### src/rtl/imm_decode_stage.sv
// imm_decode_stage: RV32/RV64 immediate decoder behind a one-deep skid buffer.
// Each accepted instruction is decoded combinationally and registered, so its
// result is presented one cycle later. A second entry absorbs one instruction
// while the output is stalled, which lets in_ready be a pure register output.
// Optional feature macro: IMM_DECODE_ILLEGAL_EN. When it is defined, unsupported
// opcodes (and RV32 shifts with instr[25] set) report fmt 7 and out_illegal=1.
module imm_decode_stage #(
    parameter int unsigned XLEN  = 32,
    parameter int unsigned TAG_W = 5
) (
    input  logic             clk,
    input  logic             reset,
    input  logic             in_valid,
    output logic             in_ready,
    input  logic [31:0]      in_instr,
    input  logic [TAG_W-1:0] in_tag,
    output logic             out_valid,
    input  logic             out_ready,
    output logic [XLEN-1:0]  out_imm,
    output logic [2:0]       out_fmt,
    output logic             out_illegal,
    output logic [TAG_W-1:0] out_tag,
    output logic [15:0]      out_count
);

    typedef enum logic [2:0] {
        FmtR   = 3'd0,
        FmtI   = 3'd1,
        FmtSh  = 3'd2,
        FmtS   = 3'd3,
        FmtB   = 3'd4,
        FmtU   = 3'd5,
        FmtJ   = 3'd6,
        FmtIll = 3'd7
    } fmt_e;

`ifdef IMM_DECODE_ILLEGAL_EN
    localparam fmt_e FmtBad = FmtIll;
`else
    localparam fmt_e FmtBad = FmtR;
`endif

    // Payload layout: {imm, fmt, tag}
    localparam int unsigned PW = XLEN + 3 + TAG_W;

    logic [6:0]      opcode;
    logic [2:0]      funct3;
    logic [XLEN-1:0] dec_imm;
    fmt_e            dec_fmt;
    logic [PW-1:0]   dec_payload;

    logic            out_valid_q;
    logic            skid_full_q;
    logic [PW-1:0]   out_q;
    logic [PW-1:0]   skid_q;
    logic [15:0]     count_q;
    logic            out_fire;

    assign opcode = in_instr[6:0];
    assign funct3 = in_instr[14:12];

    // Decode the incoming word into an extended immediate and a format code.
    always_comb begin
        dec_imm = '0;
        dec_fmt = FmtR;
        unique case (opcode)
            7'b0010011: begin
                if (funct3 == 3'b001 || funct3 == 3'b101) begin
                    if (XLEN == 64) begin
                        dec_imm = XLEN'(in_instr[25:20]);
                        dec_fmt = FmtSh;
                    end else if (in_instr[25]) begin
                        // shamt[5] is reserved on RV32
                        dec_fmt = FmtBad;
                    end else begin
                        dec_imm = XLEN'(in_instr[24:20]);
                        dec_fmt = FmtSh;
                    end
                end else begin
                    dec_imm = XLEN'($signed(in_instr[31:20]));
                    dec_fmt = FmtI;
                end
            end
            7'b0000011, 7'b1100111: begin
                dec_imm = XLEN'($signed(in_instr[31:20]));
                dec_fmt = FmtI;
            end
            7'b0100011: begin
                dec_imm = XLEN'($signed({in_instr[31:25], in_instr[11:7]}));
                dec_fmt = FmtS;
            end
            7'b1100011: begin
                dec_imm = XLEN'($signed({in_instr[31], in_instr[7], in_instr[30:25],
                                         in_instr[11:8], 1'b0}));
                dec_fmt = FmtB;
            end
            7'b0110111, 7'b0010111: begin
                dec_imm = XLEN'($signed({in_instr[31:12], 12'b0}));
                dec_fmt = FmtU;
            end
            7'b1101111: begin
                dec_imm = XLEN'($signed({in_instr[31], in_instr[19:12], in_instr[20],
                                         in_instr[30:21], 1'b0}));
                dec_fmt = FmtJ;
            end
            7'b0110011: begin
                dec_fmt = FmtR;
            end
            default: begin
                dec_fmt = FmtBad;
            end
        endcase
    end

    assign dec_payload = {dec_imm, dec_fmt, in_tag};
    assign out_fire    = out_valid_q & out_ready;

    // Output stage plus skid entry; the skid entry always drains before new input.
    always_ff @(posedge clk) begin
        if (reset) begin
            out_valid_q <= 1'b0;
            skid_full_q <= 1'b0;
            out_q       <= '0;
            skid_q      <= '0;
            count_q     <= '0;
        end else begin
            if (out_fire) begin
                count_q <= count_q + 16'd1;
            end
            if (!out_valid_q || out_ready) begin
                // Output slot is free (empty or handing off) this cycle.
                if (skid_full_q) begin
                    out_q       <= skid_q;
                    out_valid_q <= 1'b1;
                    skid_full_q <= 1'b0;
                end else begin
                    out_valid_q <= in_valid;
                    if (in_valid) begin
                        out_q <= dec_payload;
                    end
                end
            end else if (in_valid && !skid_full_q) begin
                // Output stalled: park the accepted instruction in the skid entry.
                skid_q      <= dec_payload;
                skid_full_q <= 1'b1;
            end
        end
    end

    assign in_ready  = ~skid_full_q;
    assign out_valid = out_valid_q;
    assign out_imm   = out_q[PW-1 -: XLEN];
    assign out_fmt   = out_q[TAG_W +: 3];
    assign out_tag   = out_q[TAG_W-1:0];
    assign out_count = count_q;

`ifdef IMM_DECODE_ILLEGAL_EN
    assign out_illegal = (out_fmt == FmtIll);
`else
    assign out_illegal = 1'b0;
`endif

endmodule

### config.mk
export PLATFORM = asap7
export DESIGN_NAME = imm_decode_stage
export DESIGN_NICKNAME = d
export VERILOG_FILES = /design/src/rtl/imm_decode_stage.sv
export SDC_FILE = /design/constraint.sdc
export NUM_CORES = 1
export LEC_CHECK = 0
export BUFFER_PORTS_ARGS = -buffer_cell BUFx2_ASAP7_75t_R
export CAP_MARGIN = 15
export CORE_MARGIN = 0.75
export CORE_UTILIZATION = 57
export CORNER = TC
export CTS_CLUSTER_DIAMETER = 30
export DETAILED_ROUTE_END_ITERATION = 12
export MAX_ROUTING_LAYER = M5
export PLACE_DENSITY = 0.94
export SLEW_MARGIN = 0
export SYNTH_ARGS = -nofsm -noshare
export SYNTH_HDL_FRONTEND = slang
export SYNTH_SLANG_ARGS = --single-unit
### constraint.sdc
# times in ps, capacitances in fF
create_clock -name clk -period 450 [get_ports clk]
set_input_delay 135 -clock clk [delete_from_list [all_inputs] [get_ports clk]]
set_output_delay 135 -clock clk [all_outputs]
set_load 1 [all_outputs]
### asap7_excerpts/config.mk
# From asap7/config.mk (excerpt)
# The design's config.mk overrides what is set with ?=.
export DONT_USE_CELLS          = *x1p*_ASAP7* *xp*_ASAP7*
export DONT_USE_CELLS          += SDF* ICG*
export MIN_ROUTING_LAYER       ?= M2
export MIN_CLK_ROUTING_LAYER   ?= M4
export MAX_ROUTING_LAYER       ?= M7
### asap7_excerpts/tech.lef
# From asap7/lef/asap7_tech_1x_201209.lef (excerpt)
LAYER M2
  TYPE ROUTING ;
  DIRECTION HORIZONTAL ;
  WIDTH 0.018 ;
  PITCH 0.045 0.036 ;
END M2
LAYER M3
  TYPE ROUTING ;
  DIRECTION VERTICAL ;
  PITCH 0.036 ;
  WIDTH 0.018 ;
END M3
LAYER M4
  TYPE ROUTING ;
  DIRECTION HORIZONTAL ;
  PITCH 0.048 ;
  WIDTH 0.024 ;
END M4
LAYER M5
  TYPE ROUTING ;
  DIRECTION VERTICAL ;
  PITCH 0.048 ;
  WIDTH 0.024 ;
END M5
LAYER M6
  TYPE ROUTING ;
  DIRECTION HORIZONTAL ;
  PITCH 0.064 ;
  WIDTH 0.032 ;
END M6
LAYER M7
  TYPE ROUTING ;
  DIRECTION VERTICAL ;
  PITCH 0.064 ;
  WIDTH 0.032 ;
  TYPE ROUTING ;
  DIRECTION VERTICAL ;
END M7
# From asap7/lef/asap7sc7p5t_28_R_1x_220121a.lef (excerpt)
SITE asap7sc7p5t
  CLASS CORE ;
  SIZE 0.054 BY 0.270 ;
END asap7sc7p5t
### asap7_excerpts/setRC.tcl
# From asap7/setRC.tcl (excerpt)
# kohm/um and fF/um, for estimates until the routed wires are extracted.
set_layer_rc -layer M2 -resistance 4.62311E-02 -capacitance 1.84542E-01
set_layer_rc -layer M3 -resistance 3.63251E-02 -capacitance 1.53955E-01
set_layer_rc -layer M4 -resistance 2.03083E-02 -capacitance 1.89434E-01
set_layer_rc -layer M5 -resistance 1.93005E-02 -capacitance 1.71593E-01
set_layer_rc -layer M6 -resistance 1.18619E-02 -capacitance 1.76146E-01
set_layer_rc -layer M7 -resistance 1.25311E-02 -capacitance 1.47030E-01
set_wire_rc -signal -resistance 3.23151E-02 -capacitance 1.73323E-01
set_wire_rc -clock -resistance 5.13971E-02 -capacitance 1.44549E-01
### asap7_excerpts/cells.lib
/* Parts of the Liberty data used for synthesis and timing (excerpt, values as in the source).
   Cells: for some kinds of gate, the type with the most total area after synthesis of run 1. Some
   cells of the worst setup path after synthesis of run 1 are included. Delay tables are given for
   some arcs of that path. Further tables are examples, with their first few index points only.
   Units and nominal conditions, the same in each file, are given once. Other cells, attributes and
   tables are omitted. */
/* asap7/lib/NLDM/asap7sc7p5t_INVBUF_RVT_TT_nldm_220122.lib.gz */
library (asap7sc7p5t_INVBUF_RVT_TT_nldm_211120) {
  delay_model : table_lookup;
  capacitive_load_unit (1,ff);
  leakage_power_unit : "1pW";
  time_unit : "1ps";
  voltage_unit : "1V";
  nom_temperature : 25;
  nom_voltage : 0.7;
  operating_conditions (PVT_0P7V_25C) {
    process : 1;
    temperature : 25;
    voltage : 0.7;
  }
  lu_table_template (delay_template_7x7_x1) {
    variable_1 : input_net_transition;
    variable_2 : total_output_net_capacitance;
  }
  cell (BUFx2_ASAP7_75t_R) {
    area : 0.0729;
    pin (Y) {
      direction : output;
      function : "A";
      timing () {
        related_pin : "A";
        timing_sense : positive_unate;
        timing_type : combinational;
        cell_rise (delay_template_7x7_x1) {
          index_1 ("5, 10, 20, 40, 80, 160, 320");
          index_2 ("1.44, 2.88, 5.76, 11.52, 23.04, 46.08, 92.16");
          values ( \
            "17.1391, 20.4947, 26.5415, 38.1179, 60.9729, 106.576, 197.685", \
            "18.9382, 22.2233, 28.3809, 39.8884, 62.7182, 108.327, 199.436", \
            "22.2077, 25.515, 31.5351, 43.0399, 65.9169, 111.526, 202.637", \
            "27.6291, 31.04, 37.1229, 48.6769, 71.4952, 117.088, 208.215", \
            "34.9755, 38.488, 44.615, 56.2311, 79.1033, 124.755, 215.846", \
            "44.65, 48.4698, 54.6971, 66.3408, 89.2373, 135.164, 226.117", \
            "56.8816, 61.3067, 67.9985, 79.7046, 102.412, 148.057, 239.265" \
          );
        }
      }
    }
    pin (A) {
      direction : input;
      capacitance : 0.534279;
    }
  }
  cell (INVx1_ASAP7_75t_R) {
    area : 0.04374;
    leakage_power () {
      value : 51.1588;
    }
    pin (Y) {
      direction : output;
      function : "!A";
    }
    pin (A) {
      direction : input;
      capacitance : 0.619928;
    }
  }
}
/* asap7/lib/NLDM/asap7sc7p5t_OA_RVT_TT_nldm_211120.lib.gz */
library (asap7sc7p5t_OA_RVT_TT_nldm_211120) {
  power_lut_template (power_template_7x7_x1) {
    variable_1 : input_transition_time;
    variable_2 : total_output_net_capacitance;
  }
  cell (OA211x2_ASAP7_75t_R) {
    area : 0.11664;
    leakage_power () {
      value : 158.446;
    }
    pin (Y) {
      direction : output;
      function : "(A1 * B * C) + (A2 * B * C)";
      internal_power () {
        related_pin : "C";
        when : "(!A1 * A2 * B)";
        rise_power (power_template_7x7_x1) {
          index_1 ("5, 10, 20");
          index_2 ("1.44, 2.88, 5.76");
          values ( \
            "0.182451, 0.188444, 0.196101", \
            "0.18054, 0.186668, 0.194851", \
            "0.179179, 0.184837, 0.192528" \
          );
        }
      }
    }
    pin (A1) {
      direction : input;
      capacitance : 0.488092;
    }
    pin (A2) {
      direction : input;
      capacitance : 0.516908;
    }
    pin (B) {
      direction : input;
      capacitance : 0.393812;
    }
    pin (C) {
      direction : input;
      capacitance : 0.404454;
    }
  }
}
/* asap7/lib/NLDM/asap7sc7p5t_SEQ_RVT_TT_nldm_220123.lib */
library (asap7sc7p5t_SEQ_RVT_TT_nldm_220123) {
  power_lut_template (passive_power_template_7x1) {
    variable_1 : input_transition_time;
  }
  cell (DFFHQNx1_ASAP7_75t_R) {
    area : 0.2916;
    leakage_power () {
      value : 229.737;
    }
    pin (QN) {
      direction : output;
      function : "IQN";
    }
    pin (CLK) {
      direction : input;
      capacitance : 0.474736;
      internal_power () {
        when : "(!D * !QN)";
        fall_power (passive_power_template_7x1) {
          index_1 ("5, 10");
          values ( \
            "0.573837, 0.570405" \
          );
        }
      }
    }
    pin (D) {
      direction : input;
      capacitance : 0.558822;
    }
    ff (IQN,IQNN) {
      clocked_on : "CLK";
      next_state : "!D";
    }
  }
}
/* asap7/lib/NLDM/asap7sc7p5t_SIMPLE_RVT_TT_nldm_211120.lib.gz */
library (asap7sc7p5t_SIMPLE_RVT_TT_nldm_211120) {
  lu_table_template (delay_template_7x7_x1) {
    variable_1 : input_net_transition;
    variable_2 : total_output_net_capacitance;
  }
  cell (AND3x1_ASAP7_75t_R) {
    area : 0.08748;
    leakage_power () {
      value : 100.76;
    }
    pin (Y) {
      direction : output;
      function : "(A * B * C)";
    }
    pin (A) {
      direction : input;
      capacitance : 0.589755;
    }
    pin (B) {
      direction : input;
      capacitance : 0.553015;
    }
    pin (C) {
      direction : input;
      capacitance : 0.55229;
    }
  }
  cell (AND5x1_ASAP7_75t_R) {
    area : 0.11664;
    pin (Y) {
      direction : output;
      function : "(A * B * C * D * E)";
      timing () {
        related_pin : "E";
        timing_sense : positive_unate;
        timing_type : combinational;
        cell_rise (delay_template_7x7_x1) {
          index_1 ("5, 10, 20, 40, 80, 160, 320");
          index_2 ("5.76, 11.52, 23.04, 46.08, 92.16, 184.32, 368.64");
          values ( \
            "60.6385, 84.1885, 129.857, 220.712, 402.285, 765.358, 1491.16", \
            "61.6169, 85.1596, 130.832, 221.673, 403.258, 766.331, 1492.13", \
            "63.2084, 86.7433, 132.407, 223.264, 404.848, 767.922, 1493.72", \
            "65.7611, 89.3145, 134.986, 225.854, 407.423, 770.498, 1496.3", \
            "69.8445, 93.4479, 139.169, 230.035, 411.609, 774.541, 1500.48", \
            "75.2529, 99.0913, 145.077, 236.026, 417.502, 780.467, 1506.36", \
            "82.703, 106.835, 152.879, 243.945, 425.784, 788.803, 1514.52" \
          );
        }
      }
    }
    pin (A) {
      direction : input;
      capacitance : 0.515454;
    }
    pin (B) {
      direction : input;
      capacitance : 0.467662;
    }
    pin (C) {
      direction : input;
      capacitance : 0.466734;
    }
    pin (D) {
      direction : input;
      capacitance : 0.468173;
    }
    pin (E) {
      direction : input;
      capacitance : 0.505024;
    }
  }
}
* Use of the excerpt's cells after synthesis of run 1
** Cells by type
- DFFHQNx1 :: number 98, total area 28.577 µm²
- OA211x2 :: number 38, total area 4.432 µm²
- AND3x1 :: number 47, total area 4.112 µm²
- INVx1 :: number 88, total area 3.849 µm²
- BUFx2 :: number 40, total area 2.916 µm²
- AND5x1 :: number 4, total area 0.467 µm²
- types not in the excerpt (27) :: number 240, total area 25.748 µm²
- total :: number 555, total area 70.101 µm²

* Worst setup path after synthesis of run 1, arc by arc
OpenSTA, ideal clock, no wires.
** Launch
- Kind :: in2reg
- Arrival at the input port :: 135.0 ps
** Arc by arc
- AND2x2 :: timing arc A to Y, edge in and out rise to rise, input slew 0.0 ps, fanout 6, output load 3.12 fF, arc delay 22.6 ps
- AND5x1 :: timing arc E to Y, edge in and out rise to rise, input slew 18.9 ps, fanout 6, output load 3.52 fF, arc delay 53.9 ps
- AO211x2 :: timing arc A2 to Y, edge in and out rise to rise, input slew 40.2 ps, fanout 6, output load 3.74 fF, arc delay 40.6 ps
- BUFx2 :: timing arc A to Y, edge in and out rise to rise, input slew 23.2 ps, fanout 10, output load 5.53 fF, arc delay 31.9 ps
- AND3x1 :: timing arc C to Y, edge in and out rise to rise, input slew 28.1 ps, fanout 1, output load 0.54 fF, arc delay 26.3 ps
- OR3x1 :: timing arc B to Y, edge in and out rise to rise, input slew 12.0 ps, fanout 1, output load 0.39 fF, arc delay 14.8 ps
- OA211x2 :: timing arc B to Y, edge in and out rise to rise, input slew 7.8 ps, fanout 1, output load 0.56 fF, arc delay 25.1 ps
** At the end point
- Arrival :: 350.1 ps
- Data required time :: 429.9 ps
- Slack :: 79.8 ps

==> results of run 1 <==
[per-layer routing]
layer  global-route usage [%]  wire length (microns)  up-vias
M7                          -                      0        -
M6                          -                      0        0
M5                      2.883                     41        0
M4                      2.689                    165       62
M3                      21.25                    677      422
M2                      25.54                    518     2772
M1                          -                      -     2070
[sequential cells by signal, indices dropped and copies added (netlist names)]
| name | flops |
|---|---|
| out_count | 16 |
| skid_full_q | 1 |
| out_valid | 1 |
| out_q | 40 |
| skid_q | 40 |
[power by group through the flow]
stage	Combinational [uW]	Sequential [uW]	Clock (uW)
floorplan	52.1	286	0
global placement	69.7	287	0
detailed placement	71.1	287	0
CTS	71.3	276	186
global route	75.0	277	194
finish	71.3	276	185
[path summary, 6_finish.rpt]
path,from,end,slack (ps)
max,skid_full_q,in_ready,107
min,out_q[20],out_q[20],52
max reg2reg,skid_full_q,out_q[29],125
min reg2reg,out_q[20],out_q[20],52
[metrics by stage]
stage          setup slack, ps  power [uW]  cell area [sq um]  hold slack, ps  instances
3_3_place_gp             54.46       356.7              77.80           51.86        705
2_1_floorplan            79.82       338.1              70.10           50.56        555
4_1_cts                  105.9       533.6              80.18           51.96        721
6_report                 106.6       532.4              80.18           51.69        721
3_5_place_dp             46.85       358.3              77.80           52.48        705
5_1_grt                  98.07       545.6              80.18           53.10        721
[cell type report]
| class | count | area, sq um | share of cell area (%) |
|---|---|---|---|
| clock buffers | 15 | 2.304 | 2.873 |
| well taps | 80 | 2.333 | 2.910 |
| clock inverters | 1 | 0.07290 | 0.09093 |
| tie cells | 1 | 0.04374 | 0.05456 |
| repair buffers | 110 | 8.252 | 10.29 |
| flip-flops and latches | 98 | 28.59 | 35.66 |
| multi-input cells | 328 | 34.72 | 43.30 |
| inverters | 88 | 3.864 | 4.819 |
[kinds of logic after synthesis]
logic type | Yosys count
buf+inv | 128
xor+xnor | 4
simple gates | 172
flops | 98
compound gates | 152
other cells | 1
[cells in the final DEF, fill, tap and decap left out, drive strengths merged]
master	count
AO211	1
TIELO	1
BUF	125
OA21	14
NAND2	34
OAI22	9
OR5	2
INV	89
OAI21	17
OR3	25
AND5	4
OA31	1
AO32	4
AOI21	3
AND2	20
AND4	1
AO221	19
NAND3	1
AO21	32
OA211	38
NOR2	26
AND3	47
DFFHQN	98
XNOR2	4
AOI211	13
OR4	7
AO33	1
OR2	4
NOR3	1
==> summary.txt, run 1 <==
Outcome
  – Outcome: completed

STA
  – Final setup violation count: 0
  – Fin. max-slew vios: 0
  – Final period util: 76.32%
  – Final min period: 343.4 ps
  – Fin. Hold Viols: 0
  – Max_slew headroom: 55.55%
  – Final TNS setup: 0 ps
  – RSZ-0062 raised after global routing: false
  – Worst-Margin Slew: 142.2 ps
  – Clock Skew: 4.592 ps
  – Maximum clock rate: 2.912 GHz

Pwr
  – Sw Ratio: 24.16%
  – Internal power: 403.7 uW
  – Sequential Power Share: 51.9%
  – Max VDD drop: 3569 uV
  – Net Sw Power: 128.6 uW
  – Static leakage: 0.07250 uW
  – Clk pwr share: 34.7%
  – PwrDens: 6641 nW/um^2
  – Gate power share: 13.4%

Final layout
  – Area delta synth->final: 14.37%
  – Layout Nets: 677
  – Number of fill cells in the layout: 563
  – Share of layout cells above drive strength 1: 33.39%
  – Fin util: 67.06%
  – Diodes inserted: 0

Worst setup path
  – Crit start category: flip-flop
  – Element type at the critical path end: primary output
  – Critical Path Fanout Max: 21
  – CP Data Required Time: 315 ps
  – Critical path class: reg -> out
  – Worst path top cell family by delay: flip-flops
  – WP buf/inv: 1
  – CP Depth: 1
  – Slowest cell on the critical path: DFFHQNx2
  – Slowest stage delay, CP: 103 ps
  – Cells along the critical path: BUFx2
  – Crit path DAT: 208 ps
  – R2R cell count: 5

Clock tree
  – CTS resizes: 0
  – Clock latency at the later pin of the worst-skew pair: 66 ps
  – Post-CTS setup buffers: 0
  – CTS Buf Count: 9
  – Hold-fix buffers, CTS: 0
  – H-tree depth: 3
  – Deepest clock path buffer count: 2
  – Clock sinks: 98
  – CTS tree: built
  – Clock-pin slew on the worst setup and hold paths: 28 ps
  – Root Driver: BUFx4

Placed design
  – Routability Congestion: 0.5912
  – Port bufs: 98
  – HPWL Detailed: 1036 microns

Floorplan
  – Core Area: 119.6 sq um
  – Die H: 12.59 microns
  – Initial Util: 58.63%
  – FP Rows: 40
  – I/O Pins: 100
  – Die X: 12.59 microns
  – Die ar.: 158.5 sq um

Synthesis
  – Main synth FF type: DFFHQNx1
  – Net Count, Synth: 596
  – FF+latch count, synth: 98
  – Sequential fraction of the synthesis area: 40.77%
  – Largest family of logic cells by synthesized area: compound AO/OA/AOI/OAI gates
  – Synth Instances: 555
  – Compound-cell area share of the yosys netlist: 26.27%
  – Largest area contributor in the netlist: DFFHQNx1
  – Avg Cell Area, Syn: 0.1263 sq um
  – Adder-cell share of the synthesized area: 0%
  – XOR/XNOR Fraction of Synth Area: 0.9359%
  – Area share of and/or/nand/nor cells after synthesis: 22.32%
  – Share of the synthesized area in the top cell type: 40.77%
  – Synth cell count leaders: 98 x DFFHQNx1, 88 x INVx1, 47 x AND3x1, 40 x BUFx2, 38 x OA211x2
  – Synth unique cells: 33
  – Mapped cell area: 70.10 sq um
  – Top-count cell post-synth: DFFHQNx1
  – Fraction of registers with async set/reset: 0%
  – Synth warn: 1
  – Area contributors post-synth: DFFHQNx1 41%, OA211x2 6.3%, AND3x1 5.9%

Routing
  – Via count of the routed design: 5326
  – Initial DRC count: 168
  – TritonRoute pass-1 iters: 4
  – Remaining antenna violation count: 0
  – Drt wl/cell: 1.945 microns
  – Residual DRC: 0
  – Via/cell ratio: 7.387
  – WL final: 1402 microns

GRT
  – GRT Util Overall: 13.97%
  – Global-route wire length before repair: 2297 microns
  – Vias in the first global route: 5009
  – Largest net degree at the start of global routing: 36
  – Grt ovf: 0

Flow run
  – Max_cap viols: 0

Hold path
  – Hold Path Cell Cnt: 1
  – Worst Hold Class: reg -> reg
No activity file was read; power rests on OpenSTA's default activity.
==> run 2, diff against run 1 <==
- ABC_AREA: default -> 1
- CORE_UTILIZATION: 57 -> 52
- PLACE_DENSITY: 0.94 -> 0.9
- clock period: 450 -> 290 ps (I/O delays scaled with it)
==> run 2 against run 1 <==
  * Synthesized cell count up 23%
  * Non-clock buffer count up 47
  * First-iteration DRC count down 32%
  * Clock skew up 0.98 ps
  * Worst hold slack worse by 4.8 ps
  * Power up 67%
  * Critical path depth up 8
  * Register-to-register slack worse by 120 ps
  * Largest cell class unchanged
  * Largest power group unchanged
==> summary.txt, run 2 <==
Placed design
  – HPWL Detailed: 1156 microns (+12%)
  – Routability Congestion: 0.6022 (+1.9%)
  – Port bufs: 98 (unchanged)
  – Dpl cells: 874 (+24%)
  – Pre-CTS WS: -23.71 ps (-70.56 ps)

Synthesis
  – Area share of and/or/nand/nor cells after synthesis: 19.26% (-3.1 points)
  – Share of the synthesized area in the top cell type: 34.42% (-6.3 points)
  – Synth unique cells: 31 (-6.1%)
  – Adder-cell share of the synthesized area: 0% (unchanged)
  – Compound-cell area share of the yosys netlist: 35.73% (+9.5 points)
  – Largest family of logic cells by synthesized area: compound AO/OA/AOI/OAI gates
  – XOR/XNOR Fraction of Synth Area: 0% (-0.94 points)
  – Fraction of registers with async set/reset: 0% (unchanged)
  – Main synth FF type: DFFHQNx1
  – Sequential fraction of the synthesis area: 34.42% (-6.3 points)
  – Avg Cell Area, Syn: 0.1212 sq um (-4.0%)
  – Synth warn: 1 (unchanged)
  – Area contributors post-synth: DFFHQNx1 34%, AOI21x1 12%, AO21x1 8.0%
  – Top-count cell post-synth: INVx1
  – Synth Instances: 685 (+23%)
  – Net Count, Synth: 726 (+22%)
  – FF+latch count, synth: 98 (unchanged)
  – Mapped cell area: 83.03 sq um (+18%)
  – Largest area contributor in the netlist: DFFHQNx1
  – Synth cell count leaders: 99 x INVx1, 98 x DFFHQNx1, 86 x AOI21x1, 76 x AO21x1, 61 x OA21x2

Pwr
  – Internal power: 646.8 uW (+60%)
  – Sw Ratio: 27.11% (+3.0 points)
  – Sequential Power Share: 49.0% (-2.9 points)
  – Clk pwr share: 33.8% (-0.9 points)
  – Max VDD drop: 3249 uV (-9.0%)
  – Tot Pwr: 887.5 uW (+67%)
  – Gate power share: 17.2% (+3.8 points)
  – PwrDens: 9019 nW/um^2 (+36%)
  – Net Sw Power: 240.6 uW (+87%)
  – Static leakage: 0.09652 uW (+33%)

Worst setup path
  – Element type at the critical path end: flip-flop
  – Crit path to: out_q[32]
  – R2R cell count: 9 (+4)
  – Slowest cell on the critical path: DFFHQNx3
  – R2r endpoint: out_q[32]
  – Cells along the critical path: BUFx3, BUFx3, INVx2, NOR2x1, NOR2x2, INVx1, BUFx6f, AO21x1, AOI21x1
  – Crit. Startpoint: skid_full_q
  – Reg-to-reg slack, setup: 7 ps (-118 ps)
  – Critical path class: reg -> reg
  – Critical Path Fanout Max: 22 (+4.8%)
  – R2r startpoint: skid_full_q
  – Slowest stage delay, CP: 82 ps (-21 ps)
  – Crit path DAT: 338 ps (+129 ps)
  – CP dominant cell by count: BUFx3
  – Crit start category: flip-flop
  – CP Data Required Time: 345 ps (+30 ps)

Clock tree
  – Clock latency at the later pin of the worst-skew pair: 69 ps (+3 ps)
  – CTS tree: built
  – Root Driver: BUFx4
  – Clock-pin slew on the worst setup and hold paths: 32 ps (+4 ps)
  – CTS Buf Count: 9 (unchanged)
  – H-tree depth: 3 (unchanged)
  – Clock sinks: 98 (unchanged)
  – Deepest clock path buffer count: 2 (unchanged)

STA
  – Final setup violation count: 0 (unchanged)
  – Worst hold slack: 46.92 ps (-4.770 ps)
  – Fin. max-slew vios: 0 (unchanged)
  – Max_slew headroom: 58.64% (+3.1 points)
  – Fin worst setup slack: 7.214 ps (-99.34 ps)
  – Final min period: 282.8 ps
  – Maximum clock rate: 3.536 GHz
  – Worst-Margin Slew: 132.3 ps (-9.887 ps)
  – Final period util: 97.51%
  – Fin. Hold Viols: 0 (unchanged)
  – Clock Skew: 5.574 ps (+0.9822 ps)
  – RSZ-0062 raised after global routing: true

Floorplan
  – Initial Util: 53.13% (-5.5 points)
  – Die ar.: 199.8 sq um (+26%)
  – I/O Pins: 100 (unchanged)
  – Core Area: 156.3 sq um (+31%)
  – Die H: 14.14 microns (+12%)
  – Die X: 14.14 microns (+12%)
  – FP Rows: 46 (+15%)

Routing
  – DR WL M4: 145 microns (-12%)
  – Via/cell ratio: 6.761 (-8.5%)
  – Initial DRC count: 114 (-32%)
  – Remaining antenna violation count: 0 (unchanged)
  – WL final: 1612 microns (+15%)
  – Drt wl/cell: 1.783 microns (-8.3%)
  – TritonRoute pass-1 iters: 3 (-1)
  – Residual DRC: 0 (unchanged)
  – Wl on M2: 605 microns (+17%)
  – M3 Routed Length: 810 microns (+20%)
  – Via count of the routed design: 6112 (+15%)

GRT
  – GRT Util Overall: 13.36% (-0.61 points)
  – Largest net degree at the start of global routing: 47 (+31%)
  – Grt ovf: 0 (unchanged)
  – Global-route wire length before repair: 2606 microns (+13%)
  – Vias in the first global route: 5758 (+15%)

Final layout
  – Share of layout cells above drive strength 1: 34.98% (+1.6 points)
  – Diodes inserted: 0 (unchanged)
  – Fin cells: 904 (+25%)
  – Area delta synth->final: 18.51%
  – Commonest non-fill, non-tap cells in the layout: 98 x INVx1, 98 x BUFx2, 95 x DFFHQNx1
  – Layout Nets: 848 (+25%)
  – Number of fill cells in the layout: 795 (+41%)

Hold path
  – Worst Hold Class: in -> reg

Flow run
  – Max_cap viols: 0 (unchanged)

Outcome
  – Outcome: completed
-- run 2: logic make-up after synthesis --
logic type      after synthesis
flops                        98
other cells                   1
compound gates              280
simple gates                154
buf+inv                     152
-- run 2: cell type report --
type / instances / area, sq um / area share, %
tie cells: 1 / 0.04374 / 0.04445
multi-input cells: 434 / 45.66 / 46.41
inverters: 106 / 4.855 / 4.934
well taps: 92 / 2.683 / 2.726
clock inverters: 3 / 0.7873 / 0.8001
clock buffers: 13 / 2.070 / 2.104
repair buffers: 157 / 13.66 / 13.88
flip-flops and latches: 98 / 28.64 / 29.10
-- run 2: worst min-delay path by stage --
stage / end / start / depth (start not counted)
after detailed placement: skid_q[28] / skid_q[28] / 2
after global routing: skid_q[2] / in_tag[2] / 2
after floorplan: skid_q[10] / skid_q[10] / 2
final: skid_q[2] / in_tag[2] / 2
after CTS: skid_q[2] / in_tag[2] / 2
after global placement: skid_q[12] / skid_q[12] / 2
-- run 2: power groups by stage --
stage | registers [uW] | clock network (uW) | logic [uW]
after floorplan | 450 | 0 | 109
after global placement | 452 | 0 | 149
after detailed placement | 452 | 0 | 150
after CTS | 435 | 301 | 153
after global routing | 436 | 315 | 161
final | 435 | 300 | 153
-- run 2: worst max-delay path: cells and delay by family, from the launching register on --
kind / cells / cell delay [ps]
compound gates: 2 / 44
simple gates: 2 / 31
buf+inv: 5 / 107
flops: 1 / 82
-- run 2: layer usage --
layer,share of wire (%),GRT usage [%]
M7,0,-
M6,0,-
M5,3.2,2.664
M4,9.0,2.812
M3,50,21.36
M2,38,23.00
-- run 2: through the flow --
step | utilization [%] | instance area (sq um) | TNS, ps
global placement | 60.03 | 93.81 | -859.5
global route | 62.97 | 98.40 | -9.702
CTS | 62.43 | 97.55 | -0.4378
floorplan | - | 83.03 | -168.2
detailed placement | 60.03 | 93.81 | -951.6
finish | 62.97 | 98.40 | 0
-- run 2: repair_timing --
| item | in CTS | in global routing |
|---|---|---|
| gates resized for setup | 9 | 3 |
| setup endpoints to repair | 3 | 16 |
| setup buffers | 3 | 9 |
| cloned | 2 | 0 |
| hold buffers | 0 | 0 |
==> run 3, diff against run 2 <==
- CTS_CLUSTER_DIAMETER: 30 -> default
- SETUP_SLACK_MARGIN: default -> 10.0
==> run 3 against run 2 <==
  * Flip-flop and latch count stayed put
  * First-iteration DRC count is 12% lower
  * Design area is 1.2% lower
  * Clock skew is 0.96 ps lower
  * Critical path type unchanged
==> summary.txt, run 3 (same netlist as run 2, synthesis figures left out) <==
Hold path
  – Hold Path Cell Cnt: 2 (unchanged)
  – Hold endpoint: out_count[15]
  – Worst Hold Class: in -> reg
  – Hold path startpoint: reset

Worst setup path
  – R2R cell count: 4 (-5)
  – Element type at the critical path end: flip-flop
  – Critical path class: reg -> reg
  – Critical Path Fanout Max: 69 (+210%)
  – CP Data Required Time: 344 ps (about the same)
  – Slowest cell on the critical path: DFFHQNx3
  – Cells along the critical path: BUFx3, BUFx6f, OA21x2, AOI21x1
  – Crit start category: flip-flop
  – Worst path top cell family by delay: flip-flops
  – Reg-to-reg slack, setup: 8 ps (about the same)
  – R2r endpoint: out_q[39]
  – Crit path DAT: 336 ps (-2 ps)
  – R2r startpoint: skid_full_q
  – Slowest stage delay, CP: 75 ps (-6 ps)
  – WP buf/inv: 2 (-3)

STA
  – Maximum clock rate: 3.551 GHz (+0.42%)
  – Worst hold slack: 37.85 ps (-9.065 ps)
  – Fin. max-slew vios: 0 (unchanged)
  – Worst-Margin Slew: 227.2 ps (+94.91 ps)
  – Max_slew headroom: 28.99% (-30 points)
  – Fin worst setup slack: 8.384 ps (+1.170 ps)
  – Final min period: 281.6 ps (-1.170 ps)
  – RSZ-0062 raised after global routing: false
  – Final period util: 97.11% (-0.40 points)
  – Clock Skew: 4.614 ps (-0.9605 ps)
  – Final setup violation count: 0 (unchanged)
  – Fin. Hold Viols: 0 (unchanged)

Floorplan
  – Core Area: 156.3 sq um (unchanged)
  – I/O Pins: 100 (unchanged)
  – Die X: 14.14 microns (unchanged)
  – Initial Util: 53.13% (unchanged)
  – Die H: 14.14 microns (unchanged)
  – FP Rows: 46 (unchanged)
  – Die ar.: 199.8 sq um (unchanged)

GRT
  – Vias in the first global route: 5738 (-0.35%)
  – Grt ovf: 0 (unchanged)
  – Global-route wire length before repair: 2530 microns (-2.9%)
  – GRT Util Overall: 12.65% (-0.71 points)
  – Largest net degree at the start of global routing: 70 (+49%)

Placed design
  – Routability Congestion: 0.5946 (-1.3%)
  – Dpl cells: 872 (-0.23%)
  – Port bufs: 98 (unchanged)
  – HPWL Detailed: 1114 microns (-3.7%)
  – Pre-CTS WS: -25.84 ps (-2.135 ps)

Final layout
  – Commonest non-fill, non-tap cells in the layout: 98 x BUFx2, 96 x INVx1, 95 x DFFHQNx1
  – Diodes inserted: 0 (unchanged)
  – Most common cell after layout, fill and taps aside: BUFx2
  – Layout Nets: 839 (-1.1%)
  – Number of fill cells in the layout: 772 (-2.9%)
  – Fin cells: 895 (-1.0%)
  – Share of layout cells above drive strength 1: 34.50% (-0.48 points)
  – Seq. cell area: 28.64 sq um (unchanged)
  – Area delta synth->final: 17.14%
  – Multi-input logic area: 45.66 sq um (unchanged)

Flow run
  – Max_cap viols: 0 (unchanged)

Clock tree
  – Deepest clock path buffer count: 2 (unchanged)
  – Hold-fix buffers, CTS: 0 (unchanged)
  – Clock sinks: 98 (unchanged)
  – Clock-pin slew on the worst setup and hold paths: 32 ps (about the same)
  – CTS Buf Count: 9 (unchanged)
  – H-tree depth: 3 (unchanged)
  – Clock latency at the later pin of the worst-skew pair: 67 ps (-2 ps)
  – Root Driver: BUFx4
  – CTS tree: built

Routing
  – Drt wl/cell: 1.701 microns (-4.6%)
  – TritonRoute pass-1 iters: 2 (-1)
  – Via/cell ratio: 6.745 (-0.23%)
  – Residual DRC: 0 (unchanged)
  – Remaining antenna violation count: 0 (unchanged)
  – WL final: 1522 microns (-5.6%)
  – Initial DRC count: 100 (-12%)
  – Via count of the routed design: 6037 (-1.2%)

Pwr
  – Internal power: 635.4 uW (-1.8%)
  – Static leakage: 0.09255 uW (-4.1%)
  – Clk pwr share: 33.7% (about the same)
  – Net Sw Power: 243.0 uW (+1.0%)
  – PwrDens: 9032 nW/um^2 (+0.15%)
  – Max VDD drop: 4380 uV (+35%)
  – Gate power share: 16.8% (-0.4 points)
  – Sw Ratio: 27.66% (+0.55 points)
  – Sequential Power Share: 49.5% (+0.5 points)

Outcome
  – Outcome: completed
## run 3: cell types whose count changed in the layout (fill, tap and decap cells not counted), sizes merged
cell and delta:
CKINVDC +2, BUF -10, INV -1
## run 3: final cells by class
cell class | instances | area share (%)
clock buffer | 12 | 1.964
clock inverter | 4 | 1.379
inverter | 106 | 5.022
multi-input combinational | 434 | 46.95
sequential | 98 | 29.44
tap | 92 | 2.758
tie | 1 | 0.04497
timing repair buffer | 148 | 12.44
## run 3: how the worst max path moves through the flow
stage / start / to / slack (ps) / cells after the start
6_report: skid_full_q / out_q[39] / 8 / 4
5_1_grt: skid_full_q / in_ready / 12 / 2
4_1_cts: skid_full_q / in_ready / 3 / 2
3_5_place_dp: in_instr[3] / skid_q[26] / -26 / 10
3_3_place_gp: in_instr[3] / skid_q[26] / -23 / 10
2_1_floorplan: in_instr[1] / skid_q[30] / -6 / 10
## run 3: timing repair
item,4_1_cts,5_1_grt
pin swaps,0,0
resized for setup,3,3
endpoints found under the setup margin,6,3
setup buffers,6,1
## run 3: per-layer routing
metal | global-route usage (%) | part of all wire, % | wire length, microns
M3 | 19.82 | 50 | 755
M2 | 22.40 | 39 | 589
M4 | 2.124 | 8.2 | 125
M7 | - | 0 | 0
M5 | 2.896 | 3.4 | 52
M6 | - | 0 | 0
## run 3: through the flow
stage | power (uW) | TNS (ps) | util (%) | instance area [sq um]
final | 878.5 | 0 | 62.24 | 97.26
after global routing | 901.0 | 0 | 62.24 | 97.26
after CTS | 881.5 | 0 | 62.15 | 97.12
after detailed placement | 599.9 | -1136 | 59.69 | 93.28
after global placement | 598.5 | -976.8 | 59.69 | 93.28
after floorplan | 559.6 | -168.2 | - | 83.03
## run 3: power groups by stage
stage | clock network [uW] | registers [uW] | logic [uW]
after CTS | 298 | 435 | 149
after global routing | 310 | 436 | 156
after global placement | 0 | 452 | 147
after detailed placement | 0 | 452 | 148
final | 296 | 435 | 148
after floorplan | 0 | 450 | 109
